[src/rtl/nabp_mapper_lut_scheduler.sv]
// Angle sweep scheduler for the NABP mapper LUT.
// Walks first..last in steps, issuing one lookup per cycle. It only issues
// while it has credit: lookups in flight plus queued entries must stay below
// the skid FIFO depth. LUT results are tagged and queued, then handed to the
// mapper over a valid/ready handshake.
module nabp_mapper_lut_scheduler #(
    parameter int ANGLE_WIDTH = 8,
    parameter int PART_WIDTH  = 16,
    parameter int BASE_WIDTH  = 16,
    parameter int LUT_LATENCY = 2,
    parameter int FIFO_DEPTH  = 4
) (
    input  logic                   clk,
    input  logic                   reset,
    input  logic                   hs_start,
    input  logic [ANGLE_WIDTH-1:0] hs_angle_first,
    input  logic [ANGLE_WIDTH-1:0] hs_angle_last,
    input  logic [ANGLE_WIDTH-1:0] hs_angle_step,
    output logic                   hs_busy,
    output logic                   hs_done,
    output logic                   hs_error,
    output logic [ANGLE_WIDTH-1:0] lut_angle,
    input  logic [PART_WIDTH-1:0]  lut_accu_part,
    input  logic [BASE_WIDTH-1:0]  lut_accu_base,
    output logic                   mp_valid,
    input  logic                   mp_ready,
    output logic                   mp_last,
    output logic [ANGLE_WIDTH-1:0] mp_angle,
    output logic [PART_WIDTH-1:0]  mp_accu_part,
    output logic [BASE_WIDTH-1:0]  mp_accu_base
);

    localparam int PTRW = (FIFO_DEPTH > 1) ? $clog2(FIFO_DEPTH) : 1;
    localparam int CNTW = $clog2(FIFO_DEPTH + 1);
    localparam int CRW  = $clog2(FIFO_DEPTH + LUT_LATENCY + 1);

    typedef enum logic [1:0] {IDLE, ISSUE, DRAIN, DONE} state_e;

    state_e                   state_q, state_d;
    logic [ANGLE_WIDTH-1:0]   last_q, step_q, angle_q;
    logic                     error_q;

    logic [LUT_LATENCY-1:0]   tag_valid_q;
    logic [ANGLE_WIDTH-1:0]   tag_angle_q [LUT_LATENCY];
    logic                     tag_final_q [LUT_LATENCY];

    logic [ANGLE_WIDTH-1:0]   fifo_angle_q [FIFO_DEPTH];
    logic [PART_WIDTH-1:0]    fifo_part_q  [FIFO_DEPTH];
    logic [BASE_WIDTH-1:0]    fifo_base_q  [FIFO_DEPTH];
    logic                     fifo_last_q  [FIFO_DEPTH];
    logic [PTRW-1:0]          rd_ptr_q, wr_ptr_q;
    logic [CNTW-1:0]          count_q;

    logic                     cfg_bad, is_final, credit, issue, push, pop;
    logic [ANGLE_WIDTH:0]     next_sum;
    logic [CRW-1:0]           occupancy;

    function automatic logic [PTRW-1:0] ptr_inc(input logic [PTRW-1:0] p);
        return (p == PTRW'(FIFO_DEPTH - 1)) ? '0 : p + 1'b1;
    endfunction

    // Configuration check, next-angle arithmetic and the credit/issue decision.
    // The extra sum bit catches wrap-around, so an overflowing step also ends the sweep.
    always_comb begin
        cfg_bad  = (hs_angle_step == '0) || (hs_angle_first > hs_angle_last) ||
                   (32'(hs_angle_last) > 32'd179);
        next_sum = {1'b0, angle_q} + {1'b0, step_q};
        is_final = next_sum > {1'b0, last_q};
        occupancy = CRW'(count_q);
        for (int i = 0; i < LUT_LATENCY; i++) begin
            occupancy = occupancy + CRW'(tag_valid_q[i]);
        end
        credit = occupancy < CRW'(FIFO_DEPTH);
        issue  = (state_q == ISSUE) && credit;
        push   = tag_valid_q[LUT_LATENCY-1];
        pop    = (count_q != '0) && mp_ready;
    end

    // Sweep state register.
    always_ff @(posedge clk) begin
        if (reset) state_q <= IDLE;
        else       state_q <= state_d;
    end

    // Next-state logic. A rejected configuration goes straight to DONE without issuing anything.
    always_comb begin
        state_d = state_q;
        case (state_q)
            IDLE:    if (hs_start) state_d = cfg_bad ? DONE : ISSUE;
            ISSUE:   if (issue && is_final) state_d = DRAIN;
            DRAIN:   if (pop && fifo_last_q[rd_ptr_q]) state_d = DONE;
            DONE:    state_d = IDLE;
            default: state_d = IDLE;
        endcase
    end

    // Latch the sweep configuration on a start request and advance the angle on each issue.
    always_ff @(posedge clk) begin
        if (reset) begin
            last_q  <= '0;
            step_q  <= '0;
            angle_q <= '0;
            error_q <= 1'b0;
        end else if (state_q == IDLE && hs_start) begin
            last_q  <= hs_angle_last;
            step_q  <= hs_angle_step;
            angle_q <= hs_angle_first;
            error_q <= cfg_bad;
        end else if (issue && !is_final) begin
            angle_q <= next_sum[ANGLE_WIDTH-1:0];
        end
    end

    // Valid tags travel alongside the LUT. A reset clears them, so in-flight lookups are dropped.
    always_ff @(posedge clk) begin
        if (reset) begin
            tag_valid_q <= '0;
        end else begin
            tag_valid_q[0] <= issue;
            for (int i = 1; i < LUT_LATENCY; i++) tag_valid_q[i] <= tag_valid_q[i-1];
        end
    end

    // The angle and final-flag payload of each tag has no reset; its valid bit qualifies it.
    always_ff @(posedge clk) begin
        tag_angle_q[0] <= angle_q;
        tag_final_q[0] <= is_final;
        for (int i = 1; i < LUT_LATENCY; i++) begin
            tag_angle_q[i] <= tag_angle_q[i-1];
            tag_final_q[i] <= tag_final_q[i-1];
        end
    end

    // FIFO storage is written when a tagged LUT result arrives.
    always_ff @(posedge clk) begin
        if (push) begin
            fifo_angle_q[wr_ptr_q] <= tag_angle_q[LUT_LATENCY-1];
            fifo_part_q[wr_ptr_q]  <= lut_accu_part;
            fifo_base_q[wr_ptr_q]  <= lut_accu_base;
            fifo_last_q[wr_ptr_q]  <= tag_final_q[LUT_LATENCY-1];
        end
    end

    // FIFO pointers and occupancy. A simultaneous push and pop leaves the count unchanged.
    always_ff @(posedge clk) begin
        if (reset) begin
            rd_ptr_q <= '0;
            wr_ptr_q <= '0;
            count_q  <= '0;
        end else begin
            if (push) wr_ptr_q <= ptr_inc(wr_ptr_q);
            if (pop)  rd_ptr_q <= ptr_inc(rd_ptr_q);
            case ({push, pop})
                2'b10:   count_q <= count_q + 1'b1;
                2'b01:   count_q <= count_q - 1'b1;
                default: count_q <= count_q;
            endcase
        end
    end

    // Handshake outputs. The FIFO head is gated to zero while empty, so stale entries never show.
    always_comb begin
        hs_busy      = (state_q == ISSUE) || (state_q == DRAIN);
        hs_done      = (state_q == DONE);
        hs_error     = (state_q == DONE) && error_q;
        lut_angle    = angle_q;
        mp_valid     = (count_q != '0);
        mp_last      = mp_valid && fifo_last_q[rd_ptr_q];
        mp_angle     = mp_valid ? fifo_angle_q[rd_ptr_q] : '0;
        mp_accu_part = mp_valid ? fifo_part_q[rd_ptr_q]  : '0;
        mp_accu_base = mp_valid ? fifo_base_q[rd_ptr_q]  : '0;
    end

endmodule
[config.mk]
export PLATFORM = ihp-sg13g2
export DESIGN_NAME = nabp_mapper_lut_scheduler
export DESIGN_NICKNAME = d
export VERILOG_FILES = /design/src/rtl/nabp_mapper_lut_scheduler.sv
export SDC_FILE = /design/constraint.sdc
export NUM_CORES = 1
export LEC_CHECK = 0
export ABC_AREA = 1
export BUFFER_PORTS_ARGS = -buffer_cell sg13g2_buf_4
export CAP_MARGIN = 40
export CORE_MARGIN = 25
export CORE_UTILIZATION = 45
export DETAILED_ROUTE_END_ITERATION = 8
export PLACE_DENSITY_LB_ADDON = 0.3
export SETUP_SLACK_MARGIN = 0.4
export SYNTH_ARGS = -nofsm -noshare
export SYNTH_HDL_FRONTEND = slang
export SYNTH_SLANG_ARGS = --single-unit
[constraint.sdc]
create_clock -name clk -period 3.9 [get_ports clk]
set_input_delay 0.39 -clock clk [delete_from_list [all_inputs] [get_ports clk]]
set_output_delay 0.39 -clock clk [all_outputs]
set_load 0.005 [all_outputs]
==> out/metrics.yaml, run 1 <==
antenna_cells: 0
cpLargestDelayFamily: "buffers and inverters"
port_buffers: 112
grt_pass1_wl_mm: 56.10
endpoint: "mp_accu_base[7]"
syn_area_per_cell_um2: 15.51
yosysTopAreaCell: "dfrbpq_1"
slew_violations: 0
wl_mm: 34.64
dieArea_mm2: 0.06522
r2r-start: "lut_angle[0]$_SDFFE_PP0P_"
drtPass1Iterations: 4
synth_seq_cells: 220
start_util_pct: 46.34
syn_area_mm2: 0.01898
slowest_stage: "dfrbpq_1"
hpwl_mm: 27.43
fin_ws_ns: 1.671
ctsHoldBuffers: 0
cp_max_fo: 8
wl_metal4_um: 436
max_cap_viol_count: 0
ctsRootBufferMaster: "buf_8"
period_minus_slack_ns: 2.229
fin_hold_ws_ns: 0.1885
cts_sinks: 220
max-vdd-ir-drop_mv: 8.034
rsz0062_at_grt: "no"
htree_num_levels: 2
cts-buffers-inserted: 33
cts_buffer_depth: 3
wl_metal3_mm: 14.87
r2r_slack_ns: 1.91
wl_metal2_mm: 19.33
ant_nets: 0
p_leak_nw: 1214
yosys_warnings: 1
powerDensity_mw_per_mm2: 315.8
globalplace.congestion: 0.5104
fin_crit_sh_pct: 57.16
cp_cell_sequence: "inv_1 -> buf_1 -> buf_1 -> buf_1 -> buf_1 -> buf_1 -> a21oi_1 -> o21ai_1 -> a21oi_1 -> buf_4"
yosysMostFrequentCell: "dfrbpq_1"
fmax_mhz: 448.6
path_class: "register to output pin"
crit_buf_inv: 7
die_h_um: 255.4
critPathRequiredTime_ns: 3.51
dp_cells: 1583
wl_per_cell_um: 21.42
clkTransAtPathRegs_ns: 0.03
grt_use_total_pct: 7.035
via_count: 8614
ys_types: 24
crit_top_cell: "buf_1"
setup_viol: 0
cp.arrival_ns: 1.84
ios: 113
gr-total-overflow: 0
nets: 1678
coreArea_mm2: 0.04097
finalCoreUtilization_pct: 58.06
post-place-ws_ns: 1.940
status: "finished, final reports clean"
rows: 53
synth_commonest_cells: "dfrbpq_1, o21ai_1, nand2_1"
synth_top_area_share_pct: 56.78
grt_pass1_vias: 9006
worstRegToRegCells: 21
ys_seq_area_share_pct: 56.78
n_tap_cell: 0
worstHoldPathCells: 0
cts_setup_buffers: 0
end_kind: "output pin"
hold_viol: 0
grt_max_degree: 9
clk_latency_ns: 0.30
synthCells: 1224
start_kind: "register"
layout-drive-gt1-share_pct: 9.895
final_cells: 1617
tightest_slew_ns: 0.3182
hold_path_class: "register to register"
netlist_top_cells_area: "dfrbpq_1, o21ai_1, a21oi_1"
fanout_violations: 0
drtIter0Drc: 362
grt_antenna_before_repair: 0
ys.flop_type: "dfrbpq_1"
cts_resized: 0
die_w_um: 255.4
skew_ns: 0.007766
area_delta_synth_final_pct: 25.29
fin_tns_setup_ns: 0
cts_tree: "done"
drc_errors: 0
slowest_delay_ns: 0.22
viasPerCell: 5.327
r2r_end: "lut_angle[0]$_SDFFE_PP0P_"
path_depth: 10
maxSlewHeadroom_pct: 87.31
worst register-to-register path: cells and delay by family, from the launching register on:
family	cells	stage delay (ns)
simple gates	17	1.10
compound gates	1	0.14
xor+xnor	1	0.16
flops	1	0.26
buf+inv	2	0.23
worst min-delay path by stage:
stage	from	end	slack, ns
after floorplan	tag_angle_q[0][2]$_DFF_P_	tag_angle_q[0][10]$_DFF_P_	0.18
after global placement	tag_angle_q[0][5]$_DFF_P_	tag_angle_q[0][13]$_DFF_P_	0.18
after detailed placement	tag_angle_q[0][5]$_DFF_P_	tag_angle_q[0][13]$_DFF_P_	0.19
after CTS	tag_angle_q[0][3]$_DFF_P_	tag_angle_q[0][11]$_DFF_P_	0.19
after global routing	tag_angle_q[0][3]$_DFF_P_	tag_angle_q[0][11]$_DFF_P_	0.19
final	tag_angle_q[0][2]$_DFF_P_	tag_angle_q[0][10]$_DFF_P_	0.19
through the flow:
stage / area [um^2] / total power [mW]
4_1_cts: 23780 / 7.568
5_1_grt: 23780 / 7.902
6_report: 23780 / 7.511
2_1_floorplan: 20570 / 4.925
3_3_place_gp: 22380 / 5.740
3_5_place_dp: 22380 / 5.794
placed cells by master, fill, tap and decap left out:
| cell | n |
|---|---|
| a21oi_1 | 161 |
| a221oi_1 | 1 |
| a22oi_1 | 6 |
| and3_1 | 1 |
| buf_1 | 104 |
| buf_16 | 28 |
| buf_4 | 112 |
| buf_8 | 5 |
| dfrbpq_1 | 220 |
| inv_1 | 131 |
| inv_2 | 1 |
| inv_4 | 1 |
| nand2_1 | 177 |
| nand2_2 | 10 |
| nand2b_1 | 87 |
| nand3_1 | 52 |
| nor2_1 | 67 |
| nor2_2 | 2 |
| nor2b_1 | 9 |
| nor3_1 | 11 |
| nor3_2 | 1 |
| nor4_1 | 2 |
| o21ai_1 | 191 |
| or2_1 | 1 |
| tiehi | 220 |
| xnor2_1 | 4 |
| xor2_1 | 12 |
flip-flops by register name, indices dropped and copies added (netlist names), named ones only:
signal and count:
fifo_base_q 64, state_q 2, count_q 3, rd_ptr_q 2, last_q 8, fifo_angle_q 32
tag_final_q 2, fifo_last_q 4, tag_valid_q 2, lut_angle 8, error_q 1, tag_angle_q 16
fifo_part_q 64, wr_ptr_q 2, step_q 8
area by class of cell:
cell class / count / area, um^2
Fill cell: 2245 / 17180
Clock buffer: 33 / 1388
Inverter: 132 / 720.3
Clock inverter: 1 / 10.89
Sequential cell: 220 / 10780
Multi-Input combinational cell: 795 / 6909
Timing Repair Buffer: 216 / 2380
Tie cell: 220 / 1597
metal layers:
| metal | track usage (%) | part of all wire (%) |
|---|---|---|
| Metal5 | 0 | 0 |
| Metal4 | 0.05981 | 1.3 |
| Metal3 | 11.13 | 43 |
| Metal2 | 17.62 | 56 |
report_power, final:
| part | total (mW) | switching [mW] | internal (mW) |
|---|---|---|---|
| Combinational | 1.91 | 1.04 | 0.867 |
| Sequential | 3.85 | 0.184 | 3.67 |
| Clock | 1.75 | 0.619 | 1.13 |
| Total | 7.51 | 1.84 | 5.67 |
kinds of logic (layout without fill, tap and decap cells):
kind of cell | after synthesis | count (layout) | share of synthesized area (%)
buffers and inverters | 208 | 382 | 6.787
DFF | 220 | 220 | 56.78
AOI/OAI and AO/OA | 359 | 359 | 17.24
and+or+nand+nor | 420 | 420 | 17.93
xor gates and xnor gates | 16 | 16 | 1.223
other | 1 | 220 | 0.03823
No activity file was read; power rests on OpenSTA's default activity.
==> inputs of run 2 (changes only) <==
==> constraint.sdc (replaced) <==
create_clock -name clk -period 1.9 [get_ports clk]
set_input_delay 0.19 -clock clk [delete_from_list [all_inputs] [get_ports clk]]
set_output_delay 0.19 -clock clk [all_outputs]
set_load 0.005 [all_outputs]
==> run 2 against run 1 <==
Core utilization is 2.5 points higher. Register-to-register slack worse by 1.8 ns. Via count is 2.2% higher. Sequential share of layout area is 1.8 points lower. Die area stayed put. Highest routed layer is now Metal5.
==> out/metrics.yaml, run 2 (synthesis gave the netlist of run 1 again) <==
status: "finished, final reports clean"
layout-drive-gt1-share_pct: 15.84
hold_viol: 0
drtPass1Iterations: 4
post-place-ws_ns: 0.06041
maxSlewHeadroom_pct: 85.46
wl_per_cell_um: 21.67
start_util_pct: 46.34
ctsRootBufferMaster: "buf_8"
ctsHoldBuffers: 0
final_cell_mix: "tiehi, dfrbpq_1, o21ai_1"
cpLargestDelayFamily: "simple AND/OR/NAND/NOR gates"
nets: 1728
die_w_um: 255.4
crit_buf_inv: 5
cts_tree: "done"
multi_input_area_mm2: 0.007112
fin_crit_sh_pct: 94.03
rsz0062_at_grt: "yes"
hpwl_mm: 27.43
fin_tns_setup_ns: 0
max_cap_viol_count: 0
fin_ws_ns: 0.1134
end_kind: "register"
port_buffers: 112
p_leak_nw: 1180
hold_path_class: "primary input to register"
p_total_mw: 16.36
die_h_um: 255.4
setup_viol: 0
design_area_mm2: 0.02482
grt_max_degree: 9
coreArea_mm2: 0.04097
layout.area.seq_mm2: 0.01079
ant_nets: 0
fin_hold_ws_ns: 0.04730
cp.arrival_ns: 1.96
grt_pass1_vias: 9080
slew_violations: 0
tightest_slew_ns: 0.3646
grt_antenna_before_repair: 0
max-vdd-ir-drop_mv: 12.82
slowest_stage: "dfrbpq_2"
top_regs: "fifo_base_q (64), fifo_part_q (64), fifo_angle_q (32)"
clk_latency_ns: 0.30
dieArea_mm2: 0.06522
cp_max_fo: 5
antenna_cells: 0
skew_ns: 0.005763
drtIter0Drc: 488
fill_cells: 2152
via_count: 8802
grt_use_total_pct: 7.256
rows: 53
crit_top_cell: "nand2_1"
dpl-instance-area_mm2: 0.02257
cts_buffer_depth: 3
slowest_delay_ns: 0.22
drc_errors: 0
fmax_mhz: 559.7
period_minus_slack_ns: 1.787
htree_num_levels: 2
cts-buffers-inserted: 33
fanout_violations: 0
critPathRequiredTime_ns: 2.08
globalplace.congestion: 0.5137
viasPerCell: 5.280
gr-total-overflow: 0
wl_mm: 36.12
grt_pass1_wl_mm: 57.33
cts_sinks: 220
n_tap_cell: 0
start_kind: "register"
powerDensity_mw_per_mm2: 659.2
ios: 113
cp_cell_sequence: "nor2_2 -> o21ai_1 -> buf_1 -> buf_1 -> buf_1 -> xnor2_1 -> nand2_1 -> nand2_1 -> nand2_1 -> nand2_1 -> nand2_1 -> nand2_1 -> nand2_1 -> nand2_1 -> nand2_1 -> nand3_1 -> nand2_2 -> nor2_2 -> buf_1 -> buf_1 -> a21oi_1 -> a21oi_2"
layout_commonest_cell: "tiehi"
area_delta_synth_final_pct: 30.74
clkTransAtPathRegs_ns: 0.03
path_class: "register to register"
[run 2: timing repair]
action / 4_1_cts / 5_1_grt
gates resized for setup: 67 / 65
setup endpoints to repair: 54 / 57
pin swaps: 16 / 23
setup buffers: 26 / 8
[run 2: stage by stage]
step,utilization [%],cells
after floorplan,-,1443
after global placement,55.09,1599
after detailed placement,55.09,1599
after CTS,59.53,1659
after global routing,60.58,1667
final,60.58,1667
[run 2: path summary, 6_finish.rpt]
check | startpoint | end | slack [ns] | depth (start not counted)
max | step_q[1]$_SDFFE_PP0P_ | lut_angle[5]$_SDFFE_PP0P_ | 0.11 | 22
min | reset | tag_valid_q[0]$_SDFF_PP0_ | 0.05 | 2
max reg2reg | step_q[1]$_SDFFE_PP0P_ | lut_angle[5]$_SDFFE_PP0P_ | 0.11 | 22
min reg2reg | tag_angle_q[0][3]$_DFF_P_ | tag_angle_q[0][11]$_DFF_P_ | 0.19 | 0
[run 2: where the power goes]
group | internal (mW) | total [mW] | switching [mW]
sequential | 7.54 | 7.91 | 0.375
clock | 2.33 | 3.64 | 1.31
combinational | 2.41 | 4.81 | 2.40
total | 12.3 | 16.4 | 4.09
[run 2: layout make-up]
type                       instances  share of cell area (%)
sequential                       220                   43.47
multi-input combinational        795                   28.66
timing repair buffer             266                   12.82
tie                              220                   6.434
clock buffer                      33                   5.593
inverter                         132                   2.976
clock inverter                     1                 0.04387
[run 2: layer usage]
| layer | routed length [um] | GRT usage [%] | up-vias | share of wire, % |
|---|---|---|---|---|
| Metal5 | 1 | 0 | - | 0.0028 |
| Metal2 | 19970 | 18.14 | 3829 | 55 |
| Metal1 | - | - | 4831 | - |
| Metal4 | 719 | 0.03987 | 2 | 2.0 |
| Metal3 | 15430 | 11.53 | 140 | 43 |
==> inputs of run 3 (changes only) <==
--- a/config.mk
+++ b/config.mk
@@ -8,8 +8,10 @@
 export ABC_AREA = 1
 export BUFFER_PORTS_ARGS = -buffer_cell sg13g2_buf_4
 export CAP_MARGIN = 40
+export CELL_PAD_IN_SITES_DETAIL_PLACEMENT = 0
+export CELL_PAD_IN_SITES_GLOBAL_PLACEMENT = 1
 export CORE_MARGIN = 25
-export CORE_UTILIZATION = 45
+export CORE_UTILIZATION = 42
 export DETAILED_ROUTE_END_ITERATION = 8
 export PLACE_DENSITY_LB_ADDON = 0.3
 export SETUP_SLACK_MARGIN = 0.4
==> run 3 against run 2 <==
Fmax decreased by 0.39%. Clock-buffer cell count unchanged. Die area increased by 5.7%. Via count decreased by 1.2%. Critical path depth decreased by 1. Clock skew increased by 0.0042 ns. Worst setup slack got worse by 0.0070 ns. Sequential power about the same. Power about the same. Register-to-register slack about the same. Combinational power about the same. Routed wire length increased by 2.3%.
==> out/metrics.yaml, run 3 (synthesis gave the netlist of run 1 again) <==
rsz0062_at_grt: "yes"
drtIter0Drc: 307
powerDensity_mw_per_mm2: 663.0
grt_antenna_before_repair: 0
drtPass1Iterations: 4
max_cap_viol_count: 0
multi_input_area_mm2: 0.007053
start_util_pct: 43.13
hold_viol: 0
gr-total-overflow: 0
ctsRootBufferMaster: "buf_8"
period_minus_slack_ns: 1.794
cp.arrival_ns: 1.97
crit_buf_inv: 2
p_sw_mw: 4.089
fin_tns_setup_ns: 0
maxSlewHeadroom_pct: 84.92
htree_num_levels: 2
start_kind: "register"
slew_violations: 0
internal_power_mw: 12.28
die_h_um: 262.6
r2r_slack_ns: 0.11
cts_buffer_depth: 3
critPathRequiredTime_ns: 2.08
end_kind: "register"
cpLargestDelayFamily: "simple AND/OR/NAND/NOR gates"
viasPerCell: 5.225
status: "finished, final reports clean"
rows: 55
crit_top_cell: "nand2_1"
drc_errors: 0
clkTransAtPathRegs_ns: 0.03
antenna_cells: 0
layout_commonest_cell: "tiehi"
area_delta_synth_final_pct: 30.10
fanout_violations: 0
cts_sinks: 220
hpwl_mm: 27.93
slowest_stage: "dfrbpq_2"
grt_pass1_vias: 9049
coreArea_mm2: 0.04401
cp_cell_sequence: "nand2_2 -> o21ai_1 -> nand2_1 -> nand2_2 -> xor2_1 -> nand2_1 -> nand2_2 -> nand2_1 -> nand2_1 -> nand2_1 -> nand2_1 -> nand2_1 -> nand2_1 -> nand3_1 -> nand2_2 -> nor2_2 -> nor2_2 -> buf_8 -> inv_4 -> nor2_2 -> nor3_2"
globalplace.congestion: 0.4988
port_buffers: 112
layout-drive-gt1-share_pct: 15.08
layout.area.seq_mm2: 0.01079
path_class: "register to register"
top_regs: "fifo_base_q (64), fifo_part_q (64), fifo_angle_q (32)"
grt_pass1_wl_mm: 57.12
fill_cells: 2443
ios: 113
cp_max_fo: 6
grt_use_total_pct: 6.906
hold_path_class: "primary input to register"
fin_crit_sh_pct: 94.40
skew_ns: 0.009942
setup_viol: 0
nets: 1726
dpl-instance-area_mm2: 0.02257
via_count: 8700
cts_tree: "done"
p_leak_nw: 1362
fmax_mhz: 557.6
design_area_mm2: 0.02470
cts-buffers-inserted: 33
grt_max_degree: 9
clock_power_share_pct: 22.4
fin_hold_ws_ns: 0.05586
tightest_slew_ns: 0.3781
seq_power_share_pct: 48.3
n_tap_cell: 0
die_w_um: 262.6
wl_mm: 36.94
slowest_delay_ns: 0.21
ant_nets: 0
clk_latency_ns: 0.31
dieArea_mm2: 0.06896
max-vdd-ir-drop_mv: 9.274
p_comb_share_pct: 29.2
wl_per_cell_um: 22.19
final_cell_mix: "tiehi, dfrbpq_1, o21ai_1"
p_sw_share_pct: 24.97
## run 3: worst min-delay path: cells and delay by family
| family | cells | cell delay, ns |
|---|---|---|
| AO/OA/AOI/OAI | 1 | 0.05 |
| buffers and inverters | 2 | 0.09 |
## run 3: layout make-up
cell class	count	area share (%)
inverters	132	2.976
flip-flops and latches	220	43.69
clock buffers	33	5.620
repair buffers	264	12.64
tie cells	220	6.465
clock inverters	1	0.04408
multi-input cells	795	28.56
## run 3: stage by stage
stage          worst slack (ns)  power (mW)  cells  utilization (%)
2_1_floorplan            0.2879       10.13   1443                -
3_3_place_gp             0.1214       11.96   1599            51.30
3_5_place_dp            0.08997       12.04   1599            51.30
4_1_cts                  0.1772       16.03   1647            55.05
5_1_grt               -0.004472       17.20   1665            56.12
6_report                 0.1065       16.37   1665            56.12
## run 3: timing repair
item                                    in CTS  in global routing
resized for setup                           45                 58
setup buffers                               14                 17
hold buffers                                 0                  1
endpoints found under the setup margin      52                 49
pin swaps                                   11                 21
endpoints found under the hold margin        0                  1
## run 3: final timing paths
check | cells past startpoint | endpoint | start
worst max-delay path | 21 | lut_angle[7]$_SDFFE_PP0P_ | lut_angle[0]$_SDFFE_PP0P_
worst min-delay path | 3 | step_q[4]$_SDFFE_PP0P_ | hs_angle_step[4]
worst max register to register | 21 | lut_angle[7]$_SDFFE_PP0P_ | lut_angle[0]$_SDFFE_PP0P_
worst min register to register | 0 | tag_angle_q[0][9]$_DFF_P_ | tag_angle_q[0][1]$_DFF_P_
## run 3: metal layers
metal	part of all wire [%]	routed length, um	GRT usage [%]	vias up
Metal1	-	-	-	4819
Metal2	55	20470	16.77	3836
Metal3	44	16280	11.38	42
Metal4	0.46	169	0	3
Metal5	0.046	17	0	-
## run 3: power groups by stage
stage	Combinational, mW	Sequential (mW)	Clock [mW]
floorplan	2.30	7.83	0
global placement	4.02	7.94	0
detailed placement	4.08	7.96	0
CTS	4.39	7.91	3.72
global route	5.31	7.99	3.89
finish	4.79	7.91	3.67
